File: src/rtl/instr_packer.sv
// -----------------------------------------------------------------------------
// instr_packer
//   Packs opcode/m/rd/rs1/imm fields into 16-bit instruction words and writes
//   them one after another into instruction memory. The program loader uses it
//   to fill instruction memory before the core runs.
//   Input side is a valid/ready handshake. Each accepted word produces exactly
//   one registered memory write on the following clock.
//
//   Optional feature macro: PACK_CHECK_EN
//     Defined   : an opcode above MAX_OPC is still accepted but is not written.
//                 In that case the sticky err flag is set.
//     Undefined : every opcode is written, and err is held at 0.
//
// Ports
//   clk        in   rising-edge clock
//   rst_n      in   synchronous active-low reset
//   start      in   begin a load session (honoured in IDLE only)
//   finish     in   end the session (honoured in LOAD/FULL)
//   in_valid   in   field set valid
//   in_ready   out  packer can accept fields (high in LOAD only)
//   opcode     in   [3:0] -> word[15:12]
//   m          in         -> word[11]
//   rd         in   [2:0] -> word[10:8]
//   rs1        in   [2:0] -> word[7:5]
//   imm        in   [4:0] -> word[4:0]
//   mem_we     out  one-cycle write strobe
//   mem_addr   out  [ADDR_W-1:0] write address
//   mem_wdata  out  [15:0] packed instruction word
//   count      out  [ADDR_W:0] words written this session
//   full       out  DEPTH words written (FULL state)
//   done       out  one-cycle pulse on return to IDLE
//   err        out  sticky illegal-opcode flag
// -----------------------------------------------------------------------------
module instr_packer #(
  parameter int              ADDR_W    = 8,
  parameter logic [ADDR_W-1:0] BASE_ADDR = '0,
  parameter int              DEPTH     = 256,
  parameter logic [3:0]      MAX_OPC   = 4'hB
) (
  input  logic              clk,
  input  logic              rst_n,
  input  logic              start,
  input  logic              finish,
  input  logic              in_valid,
  output logic              in_ready,
  input  logic [3:0]        opcode,
  input  logic              m,
  input  logic [2:0]        rd,
  input  logic [2:0]        rs1,
  input  logic [4:0]        imm,
  output logic              mem_we,
  output logic [ADDR_W-1:0] mem_addr,
  output logic [15:0]       mem_wdata,
  output logic [ADDR_W:0]   count,
  output logic              full,
  output logic              done,
  output logic              err
);

  typedef enum logic [1:0] {IDLE, LOAD, FULL} state_t;

  localparam logic [ADDR_W:0] DEPTH_C = DEPTH[ADDR_W:0];
  localparam logic [ADDR_W:0] ONE_C   = {{ADDR_W{1'b0}}, 1'b1};

  state_t          state;
  logic            xfer;
  logic            opc_illegal;
  logic            legal;
  logic [ADDR_W:0] count_inc;
  logic [15:0]     word;

  // Ready is a pure function of state, so it drops on the cycle after the
  // transfer that fills the session.
  assign in_ready    = (state == LOAD);
  assign xfer        = in_valid & in_ready;
  assign count_inc   = count + ONE_C;
  assign word        = {opcode, m, rd, rs1, imm};
  assign opc_illegal = (opcode > MAX_OPC);

`ifdef PACK_CHECK_EN
  assign legal = ~opc_illegal;
`else
  logic unused_opc_chk;
  assign legal          = 1'b1;
  assign unused_opc_chk = opc_illegal;
`endif

  always_ff @(posedge clk) begin
    if (!rst_n) begin
      // A transfer sampled in the same cycle as reset is dropped.
      state     <= IDLE;
      mem_we    <= 1'b0;
      mem_addr  <= BASE_ADDR;
      mem_wdata <= 16'h0000;
      count     <= '0;
      full      <= 1'b0;
      done      <= 1'b0;
      err       <= 1'b0;
    end else begin
      mem_we <= 1'b0;
      done   <= 1'b0;
      case (state)
        IDLE: begin
          // When start and finish arrive together, start wins.
          if (start) begin
            state <= LOAD;
            count <= '0;
            err   <= 1'b0;
          end
        end
        LOAD: begin
          if (xfer) begin
            if (legal) begin
              mem_we    <= 1'b1;
              mem_wdata <= word;
              // The address wraps modulo 2^ADDR_W without any flag.
              mem_addr  <= BASE_ADDR + count[ADDR_W-1:0];
              count     <= count_inc;
              if (count_inc == DEPTH_C && !finish) begin
                state <= FULL;
                full  <= 1'b1;
              end
            end else begin
`ifdef PACK_CHECK_EN
              err <= 1'b1;
`endif
            end
          end
          // When a transfer and finish arrive together, the word above is
          // still written before returning to IDLE.
          if (finish) begin
            state <= IDLE;
            done  <= 1'b1;
            full  <= 1'b0;
          end
        end
        FULL: begin
          if (finish) begin
            state <= IDLE;
            done  <= 1'b1;
            full  <= 1'b0;
          end
        end
        default: state <= IDLE;
      endcase
    end
  end

endmodule
File: config.mk
export PLATFORM = ihp-sg13g2
export DESIGN_NAME = instr_packer
export DESIGN_NICKNAME = d
export VERILOG_FILES = /design/src/rtl/instr_packer.sv
export SDC_FILE = /design/constraint.sdc
export NUM_CORES = 1
export LEC_CHECK = 0
export ABC_AREA = 1
export BUFFER_PORTS_ARGS = -buffer_cell sg13g2_buf_2
export CAP_MARGIN = 0
export CELL_PAD_IN_SITES_DETAIL_PLACEMENT = 0
export CELL_PAD_IN_SITES_GLOBAL_PLACEMENT = 1
export CORE_ASPECT_RATIO = 2
export CORE_UTILIZATION = 40
export DETAILED_ROUTE_END_ITERATION = 10
export PLACE_DENSITY = 0.79
export SLEW_MARGIN = 20
export SYNTH_ARGS = -nofsm -noshare
export SYNTH_HDL_FRONTEND = slang
export SYNTH_SLANG_ARGS = --single-unit
File: constraint.sdc
create_clock -name clk -period 1.5 [get_ports clk]
set_input_delay 0.3 -clock clk [delete_from_list [all_inputs] [get_ports clk]]
set_output_delay 0.3 -clock clk [all_outputs]
set_load 0.05 [all_outputs]
# --- After elaboration in Yosys (flattened, before gate mapping) ---
# Cells that the tools add are included.
word_totals:
  ff_bits: 38
  latchBits: 0
  ram_bits: 0
  romBits: 0
  output_inout_bits: 38
  n_memories: 0
op_classes:
  add_sub_neg: 1
  n_mul: 0
  div: 0
  magnitude_cmp: 0
  eq_ne: 8
  shift: 0
  n_mux: 16
  n_bitwise: 1
  n_reduce_logical: 12
ops:
  columns: ["op", "count"]
  rows:
  - ["two-way mux 9 bit", 2]
  - ["one-hot mux 9 bit (2 select lines)", 1]
  - ["two-way mux 2 bit", 5]
  - ["adder 9 x 1 -> 9 bit, second input constant", 1]
  - ["equality test 9 bit, second input constant", 1]
  - ["AND reduction 4 bit", 2]
  - ["two-way mux 1 bit", 6]
  - ["inequality test 3 x 2 -> 1 bit, second input constant", 2]
  - ["one-hot mux 2 bit (3 select lines)", 1]
  - ["AND reduction 2 bit", 3]
  - ["inequality test 2 bit, second input constant", 2]
  - ["nonzero test 2 bit", 2]
  - ["AND reduction 3 bit", 1]
  - ["equality test 2 x 1 -> 1 bit, second input constant", 1]
  - ["equality test 2 bit, second input constant", 1]
  - ["logical NOT 2 bit", 1]
  - ["inequality test 2 x 1 -> 1 bit, second input constant", 1]
  - ["one-hot mux 1 bit (2 select lines)", 1]
  - ["OR reduction 2 bit", 1]
  - ["bitwise AND 1 bit", 1]
  - ["logical AND 1 bit", 1]
  - ["logical NOT 1 bit", 1]

# --- Depth between registers and ports, before layout ---
# Gate-level depths: netlist of the first run.
logic_depth:
  word_depth: 7
  mapped_depth: 10

# --- Least setup slack after synthesis of the first run ---
# Ideal clock, no wire load.
synth_path:
  kind: "register to register"
  startpoint: "register count[2]"
  endpoint: "register state[0]"
  setup_ps: 118
  t_arrival_ps: 1156
  required_time_ps: 1382
  slack_ps: 227
  path_stages_with_launch: 9
  n_path_buf: 0
  path_cell_list: "dfrbpq_1 inv_16 nor3_2 nand3_1 nor2b_2 nand4_1 nand2_1 nand3b_1 nor2b_1"
synth_between:
  elab_chain_len: 5
synth_lines:
  columns: ["item", "line", "rtl"]
  rows:
  - ["start, declared", "54", "output logic [ADDR_W:0] count,"]
  - ["start signal, assigned", "118", "count <= count_inc;"]
  - ["adder 9 x 1 -> 9 bit", "76", "assign count_inc = count + ONE_C;"]
  - ["equality test 9 bit", "119", "if (count_inc == DEPTH_C && !finish) begin"]
  - ["logical AND 1 bit", "119", null]
  - ["inequality test 3 x 2 -> 1 bit (no source line)", null, null]
  - ["AND reduction 4 bit (no source line)", null, null]
  - ["end signal, assigned", "120", "state <= FULL;"]
  - ["end signal, assigned", "132", "state <= IDLE;"]
  - ["end signal, assigned", "139", "state <= IDLE;"]
  - ["end, declared", "65", "state_t state;"]
# Every way passes these cells.
# A chain may end at the register's enable or synchronous reset.

# --- Final worst setup path of the first run ---
# Same ends and word-level chain as after synthesis.

==> qor.csv, run 1 <==
metric,value,unit
period utilization,83.5,%
Worst-path clk slew,0.04,ns
DIE HEIGHT,162,µm
CTS tree,built,
clock latency on the worst-skew pair,0.22,ns
all-layer global routing usage,6.17,%
final net count,329,
multi-input logic area,0.00103,mm²
outcome,"finished, final reports clean",
Vias/cell,4.98,
CTS sink count,38,
Max-slew headroom,91.9,%
Worst R2R Path Depth,8,
r2r setup slk,0.25,ns
Yosys top cell by area,dfrbpq_1,
"flops & latches, synth",38,
gr ovfl total,0,
synth warn,1,
Fillers,499,
DR vias,1535,
Metal2 GRT Util,18.3,%
"commonest non-fill, non-tap cell in the layout",buf_2,
Final Cell Area,0.00418,mm²
# Max-Cap Violations,0,
Core Region,0.00790,mm²
VDD IR max,2860,µV
CP required,1.61,ns
Logic pwr share,19.7,%
most frequent cells in the layout,"buf_2 (58), dfrbpq_1 (38), tiehi (38), a21oi_1 (34), inv_1 (31)",
setup bufs post-CTS,0,
Reg area,0.00186,mm²
vias in the first global route,1542,
First-pass DRT Iterations,4,
Pwr Density,594,mW/mm²
Setup crit end kind,register,
Clock Tree Buf Depth,2,
"non-filler cells, final",308,
R2R Path Start,count[2],
Lkg Pwr,244,nW
Mapped Cells,196,
Layout area overhead,29.1,%
clock buffer count from CTS,9,
Port Buffers,57,
IO Pins,59,
Hold Path Class,input pin to register,
cts hold-fix bufs,0,
# rows,33,
first-pass GRT wire length,10200,µm
share of layout cells above drive strength 1,26.0,%
Clk pwr share,18.3,%
reported net switching power,0.617,mW
Cells after DPL,297,
Routed Antenna Nets,0,
maximum clock rate,798,MHz
slowest library cell on the worst path,dfrbpq_1,
worst path cell trace,inv_16 -> nor3_2 -> nand3_1 -> nor2b_2 -> nand4_1 -> nand2_1 -> nand3b_1 -> nor2b_1,
Hold Crit Depth,3,
CTS root buf,buf_4,
Final Max Slew Viols,0,
Reg-to-Reg End,state[0],
H-tree levels,3,
post-synth top area share,57.5,%
sw frac,24.8,%
Avg Inst Size Synth,16.5,µm²
initial antenna violation count,0,
internal power component,1.87,mW
Post-Place Cell Area,0.00404,mm²
min-delay src,rs1[0],
Inserted Diodes,0,
post-synth cell types,29,
Worst Hold End,mem_wdata[5],
GRT busiest layer,Metal2,
"Largest stage delay, worst path",0.30,ns
maximum net fanout on the critical path,5,
drt initial violations,117,
Metal4 Use GR,0,%
gpl congestion,0.475,
final hold viol count,0,
clk_skew,0.00321,ns
max-fanout violation count,0,
drt total wl,6670,µm
sequential group share of total power,62.0,%
DRC,0,
Setup TNS,0,ns
post-CTS resize count,0,
Metal3 GRT Util,7.52,%
CP Class,register to register,
Tmin final,1.25,ns
Die ar.,0.0160,mm²
worst slew pin tran,0.203,ns
startpoint types,register,
Critical Path AT,1.37,ns
RSZ-0062 raised after global routing,no,
drt wl/cell,21.7,µm
Tap Cells,0,
hpwl dp,5470,µm
sequential area share after synthesis,57.5,%
"top cells by area, synth","dfrbpq_1 (57%), a21oi_1 (9.5%), o21ai_1 (8.1%), inv_1 (4.9%), nand2_1 (2.7%)",
starting density of the core,41.0,%
final setup violation count,0,
Netlist Area Pre-Place,0.00324,mm²
Die Span X,98.6,µm
pin count of the biggest net entering global routing,9,
==> per-stage QoR <==
step,hold WS [ns],utilization [%],total power [mW],worst slack [ns]
2_1_floorplan,0.347,-,1.89,0.227
3_3_place_gp,0.277,51.1,2.05,0.297
3_5_place_dp,0.284,51.1,2.05,0.271
4_1_cts,0.223,52.9,2.51,0.248
5_1_grt,0.212,52.9,2.59,0.118
6_report,0.234,52.9,2.48,0.248
==> cell usage after synthesis (all sizes together) <==
library cell   n
and3           3
inv           35
nor3           6
tiehi          1
a22oi          1
buf            9
a21o           1
nor2b          2
nand4          1
nand3          5
a21oi         35
nand2         13
tielo          1
a221oi         1
dfrbpq        38
nand3b         1
o21ai         29
nor2          14
==> sequential cells by signal (all words and copies together), names as in the netlist <==
register   flops
state          2
mem_we         1
full           1
done           1
mem_addr       8
mem_wdata     16
count          9
==> kinds of logic (layout without fill, tap and decap cells) <==
group | Yosys count | after routing | synth area share [%]
buffers and inverters | 44 | 119 | 10.4
and+or+nand+nor | 45 | 45 | 12.4
DFF | 38 | 38 | 57.5
other | 2 | 39 | 0.448
AOI/OAI and AO/OA | 67 | 67 | 19.3
==> metal layers <==
metal   vias up  wire [µm]  share of wire (%)
Metal1      860          -                  -
Metal2      641       4080                 61
Metal3       34       2260                 34
Metal4        0        329                4.9
Metal5        -          0                  0
==> final cells by class <==
class | instances | share of cell area [%]
clock buffer | 9 | 3.12
clock inverter | 2 | 0.260
inverter | 35 | 5.64
multi-input combinational | 112 | 24.5
sequential | 38 | 44.5
tie | 39 | 6.77
timing repair buffer | 73 | 15.2
==> worst max path at each step <==
stage / startpoint / end / slack [ns]
after CTS: state[0] / in_ready / 0.25
after global placement: count[2] / state[0] / 0.30
after floorplan: count[2] / state[0] / 0.23
final: count[2] / state[0] / 0.25
after detailed placement: count[2] / state[0] / 0.27
after global routing: count[2] / state[0] / 0.12
==> power by group through the flow <==
stage	registers (mW)	clock network, mW	logic (mW)
4_1_cts	1.54	0.472	0.495
5_1_grt	1.55	0.509	0.534
3_3_place_gp	1.55	0	0.494
2_1_floorplan	1.70	0	0.193
6_report	1.54	0.454	0.490
3_5_place_dp	1.56	0	0.494
==> worst max-delay path, delay by kind of cell, from the launching register on <==
kind / cells / cell delay (ns)
DFF: 1 / 0.30
buffers and inverters: 1 / 0.05
and+or+nand+nor: 7 / 0.79
Power figures use the tool's default switching activity.
==> run 2, diff against run 1 <==
Clock period 1.5 ns to 1.29 ns, I/O delays scaled along.
==> run 2 against run 1 <==
Final cell count rose by 1.6%; largest cell class unchanged; sequential power is 16% higher; largest power group unchanged; critical path depth rose by 2; register-to-register slack got worse by 0.12 ns; sequential cell count is the same; worst hold slack worse by 0.035 ns; clock-buffer cell count unchanged; via count is 0.98% higher; global-route usage down 0.21 points; worst setup slack lost 0.12 ns; clock power up 14%.
==> qor.csv, run 2 (synthesis gave the netlist of run 1 again) <==
metric,value,unit,change
worst path bufs/invs,1,,unchanged
first-pass GRT wire length,9960,µm,-2.6%
IO Pins,59,,unchanged
Lkg Pwr,243,nW,-0.43%
Pwr Density,682,mW/mm²,+15%
drt wl/cell,20.8,µm,-4.1%
pin count of the biggest net entering global routing,9,,unchanged
most frequent cells in the layout,"buf_2 (57), tiehi (38), dfrbpq_1 (37), a21oi_1 (34), inv_1 (31)",,
final setup violation count,0,,unchanged
share of layout cells above drive strength 1,25.6,%,-0.41 points
Max-slew headroom,93.3,%,+1.4 points
Reg area,0.00186,mm²,about the same
Core Region,0.00790,mm²,unchanged
"commonest non-fill, non-tap cell in the layout",buf_2,,
reported net switching power,0.704,mW,+14%
clock buffer count from CTS,9,,unchanged
Inserted Diodes,0,,unchanged
Die ar.,0.0160,mm²,unchanged
maximum clock rate,862,MHz,+7.9%
worst slew pin tran,0.168,ns,-0.0348 ns
# Max-Cap Violations,0,,unchanged
RSZ-0062 raised after global routing,no,,
slowest library cell on the worst path,dfrbpq_2,,
Tmin final,1.16,ns,-0.0918 ns
Vias/cell,4.95,,-0.64%
setup bufs post-CTS,0,,unchanged
CTS sink count,38,,unchanged
CP required,1.39,ns,-0.22 ns
worst path cell trace,inv_16 -> nor3_2 -> nand3_1 -> nor2b_2 -> nand3_1 -> nand2_1 -> nand3_1 -> nand2_1 -> nand2_1 -> nor2b_1,,
Placement Setup Slack,0.0915,ns,-0.180 ns
Hold Path Class,input pin to register,,
starting density of the core,41.0,%,unchanged
internal power component,2.17,mW,+16%
CP Class,register to register,,
Port Buffers,57,,unchanged
clk_skew,0.00317,ns,-0.0000405 ns
"Most flops, register",mem_wdata,,
max-fanout violation count,0,,unchanged
Routed Antenna Nets,0,,unchanged
Logic pwr share,20.0,%,+0.3 points
GRT busiest layer,Metal2,,
CTS tree,built,,
Metal4 Use GR,0,%,unchanged
"Largest stage delay, worst path",0.25,ns,-0.05 ns
final net count,334,,+1.5%
Setup TNS,0,ns,unchanged
Metal2 GRT Util,17.3,%,-1.1 points
final worst setup slack,0.129,ns,-0.118 ns
Tap Cells,0,,unchanged
CTS root buf,buf_4,,
DRC,0,,unchanged
biggest regs,"mem_wdata (16), count (9), mem_addr (8)",,
sw frac,24.5,%,-0.36 points
# rows,33,,unchanged
drt initial violations,55,,-53%
multi-input logic area,0.00103,mm²,unchanged
First-pass DRT Iterations,4,,unchanged
VDD IR max,3780,µV,+32%
period utilization,90.0,%,+6.5 points
Clk pwr share,17.9,%,-0.4 points
Layout area overhead,30.3,%,
final hold viol count,0,,unchanged
all-layer global routing usage,5.95,%,-0.21 points
H-tree levels,3,,unchanged
sequential group share of total power,62.1,%,about the same
clock latency on the worst-skew pair,0.22,ns,about the same
vias in the first global route,1523,,-1.2%
r2r setup slk,0.13,ns,-0.12 ns
Die Span X,98.6,µm,unchanged
drt total wl,6500,µm,-2.5%
Critical Path AT,1.26,ns,-0.11 ns
hpwl dp,5340,µm,-2.4%
DR vias,1550,,+0.98%
DIE HEIGHT,162,µm,unchanged
startpoint types,register,,
max reg flops,16,,unchanged
gpl congestion,0.480,,+1.0%
gr ovfl total,0,,unchanged
Clock Tree Buf Depth,2,,unchanged
Fillers,486,,-2.6%
Setup crit end kind,register,,
CP top delay family,simple AND/OR/NAND/NOR gates,,
Worst-path clk slew,0.04,ns,about the same
initial antenna violation count,0,,unchanged
maximum net fanout on the critical path,5,,unchanged
Metal3 GRT Util,7.59,%,+0.070 points
Final Max Slew Viols,0,,unchanged
total power,2.88,mW,+16%
outcome,"finished, final reports clean",,
[run 2: final timing paths]
kind / startpoint / end / cells after the start
max: count[2] / state[0] / 10
min: rd[2] / mem_wdata[10] / 3
min reg2reg: full / full / 2
max reg2reg: count[2] / state[0] / 10
[run 2: final cells by class]
class	instances	share of cell area, %
tie cells	39	6.71
multi-input cells	112	24.3
repair buffers	78	15.9
flip-flops and latches	38	44.2
inverters	35	5.59
clock buffers	9	3.10
clock inverters	2	0.258
[run 2: metal layers]
metal	part of all wire [%]	vias up	wire (µm)
Metal1	-	870	-
Metal2	63	654	4100
Metal3	36	26	2310
Metal4	1.4	0	91
Metal5	0	-	0
[run 2: what timing repair did]
item / in CTS / in global routing
endpoints found under the hold margin: 0 / 0
gates resized for setup: 0 / 1
hold buffers: 0 / 0
endpoints found under the setup margin: 0 / 3
[run 2: worst register-to-register path: stages, from the launching register on]
cell	delay [ns]
dfrbpq_2	0.25
inv_16	0.04
nor3_2	0.10
nand3_1	0.12
nor2b_2	0.13
nand3_1	0.13
nand2_1	0.06
nand3_1	0.07
nand2_1	0.05
nand2_1	0.05
nor2b_1	0.05
[run 2: power groups by stage]
| stage | logic (mW) | clock network [mW] | registers [mW] |
|---|---|---|---|
| floorplan | 0.224 | 0 | 1.98 |
| global placement | 0.574 | 0 | 1.80 |
| detailed placement | 0.577 | 0 | 1.81 |
| CTS | 0.579 | 0.538 | 1.79 |
| global route | 0.627 | 0.582 | 1.80 |
| finish | 0.575 | 0.516 | 1.79 |
[run 2: metrics by stage]
stage	instance area (µm²)	hold slack, ns	utilization (%)	cells
finish	4220	0.200	53.4	313
CTS	4220	0.191	53.4	313
global placement	4080	0.274	51.6	302
global route	4220	0.181	53.4	313
floorplan	3510	0.347	-	233
detailed placement	4080	0.285	51.6	302
==> run 3, diff against run 2 <==
Settings changed: CORE_ASPECT_RATIO 2 to default, HOLD_SLACK_MARGIN from default to 0.03.
==> run 3 against run 2 <==
Non-clock buffer count decreased by 2; worst setup slack lost 0.0056 ns; global-route usage shrank 0.32 points; total power about the same; sequential power barely moved; via count did not move; register-to-register slack barely moved; cell area is 0.26% lower; sequential share of layout area up 0.11 points; critical path depth stayed put.
==> qor.csv, run 3 (synthesis gave the netlist of run 1 again) <==
metric,value,unit,change
gpl congestion,0.485,,+0.90%
Hold WS,0.195,ns,-0.00425 ns
Tmin final,1.17,ns,+0.00559 ns
"Most flops, register",mem_wdata,,
CP Class,register to register,,
total power,2.88,mW,about the same
biggest regs,"mem_wdata (16), count (9), mem_addr (8)",,
Hold Path Class,input pin to register,,
Lkg Pwr,235,nW,-3.1%
CTS sink count,38,,unchanged
internal power component,2.17,mW,about the same
clock buffer count from CTS,9,,unchanged
Cells after DPL,299,,-0.99%
drt total wl,6130,µm,-5.8%
Port Buffers,57,,unchanged
hpwl dp,4920,µm,-7.8%
Worst-path clk slew,0.04,ns,about the same
# Max-Cap Violations,0,,unchanged
Tap Cells,0,,unchanged
Util after Layout,54.2,%,+0.83 points
"commonest non-fill, non-tap cell in the layout",buf_2,,
Pwr Density,684,mW/mm²,+0.25%
Placement Setup Slack,0.0808,ns,-0.0107 ns
WL Metal4,33,µm,-64%
most frequent cells in the layout,"buf_2 (59), tiehi (38), dfrbpq_1 (37), a21oi_1 (34), inv_1 (31)",,
CTS tree,built,,
IO Pins,59,,unchanged
CTS root buf,buf_4,,
"non-filler cells, final",311,,-0.64%
Final Cell Area,0.00421,mm²,-0.26%
drt initial violations,76,,+38%
Critical Path AT,1.27,ns,about the same
final hold viol count,0,,unchanged
H-tree levels,3,,unchanged
startpoint types,register,,
sequential group share of total power,62.1,%,about the same
Metal4 Use GR,0,%,unchanged
DR vias,1550,,unchanged
Routed Antenna Nets,0,,unchanged
Clk pwr share,18.2,%,+0.3 points
# rows,23,,-30%
vias in the first global route,1590,,+4.4%
wl on Metal2,3060,µm,-25%
Clock Tree Buf Depth,2,,unchanged
VDD IR max,3880,µV,+2.7%
First-pass DRT Iterations,4,,unchanged
Post-Place Cell Area,0.00406,mm²,-0.45%
maximum clock rate,857,MHz,-0.48%
worst slew pin tran,0.180,ns,+0.0115 ns
DRC,0,,unchanged
Layout area overhead,29.9,%,
Vias/cell,4.98,,+0.64%
Setup TNS,0,ns,unchanged
initial antenna violation count,0,,unchanged
multi-input logic area,0.00103,mm²,unchanged
Metal3 GRT Util,9.74,%,+2.2 points
outcome,"finished, final reports clean",,
Logic pwr share,19.6,%,-0.4 points
CP required,1.39,ns,about the same
first-pass GRT wire length,9580,µm,-3.8%
final net count,332,,-0.60%
final worst setup slack,0.124,ns,-0.00559 ns
Inserted Diodes,0,,unchanged
all-layer global routing usage,5.63,%,-0.32 points
max-fanout violation count,0,,unchanged
drt wl/cell,19.7,µm,-5.1%
share of layout cells above drive strength 1,26.4,%,+0.81 points
Metal3 wire length,3030,µm,+31%
Max-slew headroom,92.8,%,-0.46 points
starting density of the core,41.7,%,+0.75 points
Core Region,0.00776,mm²,-1.8%
Final Max Slew Viols,0,,unchanged
DIE HEIGHT,125,µm,-23%
Die ar.,0.0156,mm²,-2.4%
clock latency on the worst-skew pair,0.22,ns,about the same
maximum net fanout on the critical path,5,,unchanged
final setup violation count,0,,unchanged
max reg flops,16,,unchanged
reported net switching power,0.704,mW,about the same
Reg area,0.00186,mm²,unchanged
Die Span X,125,µm,+27%
sw frac,24.5,%,about the same
period utilization,90.4,%,+0.43 points
pin count of the biggest net entering global routing,9,,unchanged
Fillers,472,,-2.9%
clk_skew,0.00234,ns,-0.000823 ns
Setup crit end kind,register,,
Metal2 GRT Util,13.2,%,-4.1 points
GRT busiest layer,Metal2,,
gr ovfl total,0,,unchanged
[run 3: worst max-delay path: stages (launching register included)]
cell and delay, ns:
dfrbpq_1 0.23, nand2_2 0.10, nor3_2 0.10, nand3_1 0.15
nor2b_2 0.09, nand3_1 0.11, nand2_1 0.05, nand3_1 0.07
nand2_1 0.04, nand2_1 0.05, nor2b_1 0.05
[run 3: metal layers]
metal,share of wire [%],vias up
Metal5,0,-
Metal4,0.54,0
Metal3,49,10
Metal2,50,677
Metal1,-,863
[run 3: power groups by stage]
stage	Sequential (mW)	Combinational, mW	Clock [mW]
floorplan	1.98	0.224	0
finish	1.79	0.565	0.524
CTS	1.79	0.569	0.547
global placement	1.80	0.570	0
global route	1.80	0.616	0.593
detailed placement	1.81	0.568	0
[run 3: worst paths after layout]
| check | start | slack [ns] | cells past startpoint | end |
|---|---|---|---|---|
| worst max-delay path | count[0] | 0.12 | 10 | state[0] |
| worst min-delay path | imm[3] | 0.20 | 3 | mem_wdata[3] |
| worst max register to register | count[0] | 0.12 | 10 | state[0] |
| worst min register to register | full | 0.29 | 2 | full |
[run 3: cell type report]
class / instances / share of cell area (%)
Inverter: 35 / 5.61
Timing Repair Buffer: 76 / 15.7
Clock inverter: 2 / 0.259
Multi-Input combinational cell: 112 / 24.4
Clock buffer: 9 / 3.10
Tie cell: 39 / 6.73
Sequential cell: 38 / 44.3
[run 3: what timing repair did]
action                                  CTS  global route
endpoints found under the setup margin    0             4
hold buffers                              0             0
resized for setup                         0             1
setup buffers                             0             1
endpoints found under the hold margin     0             0
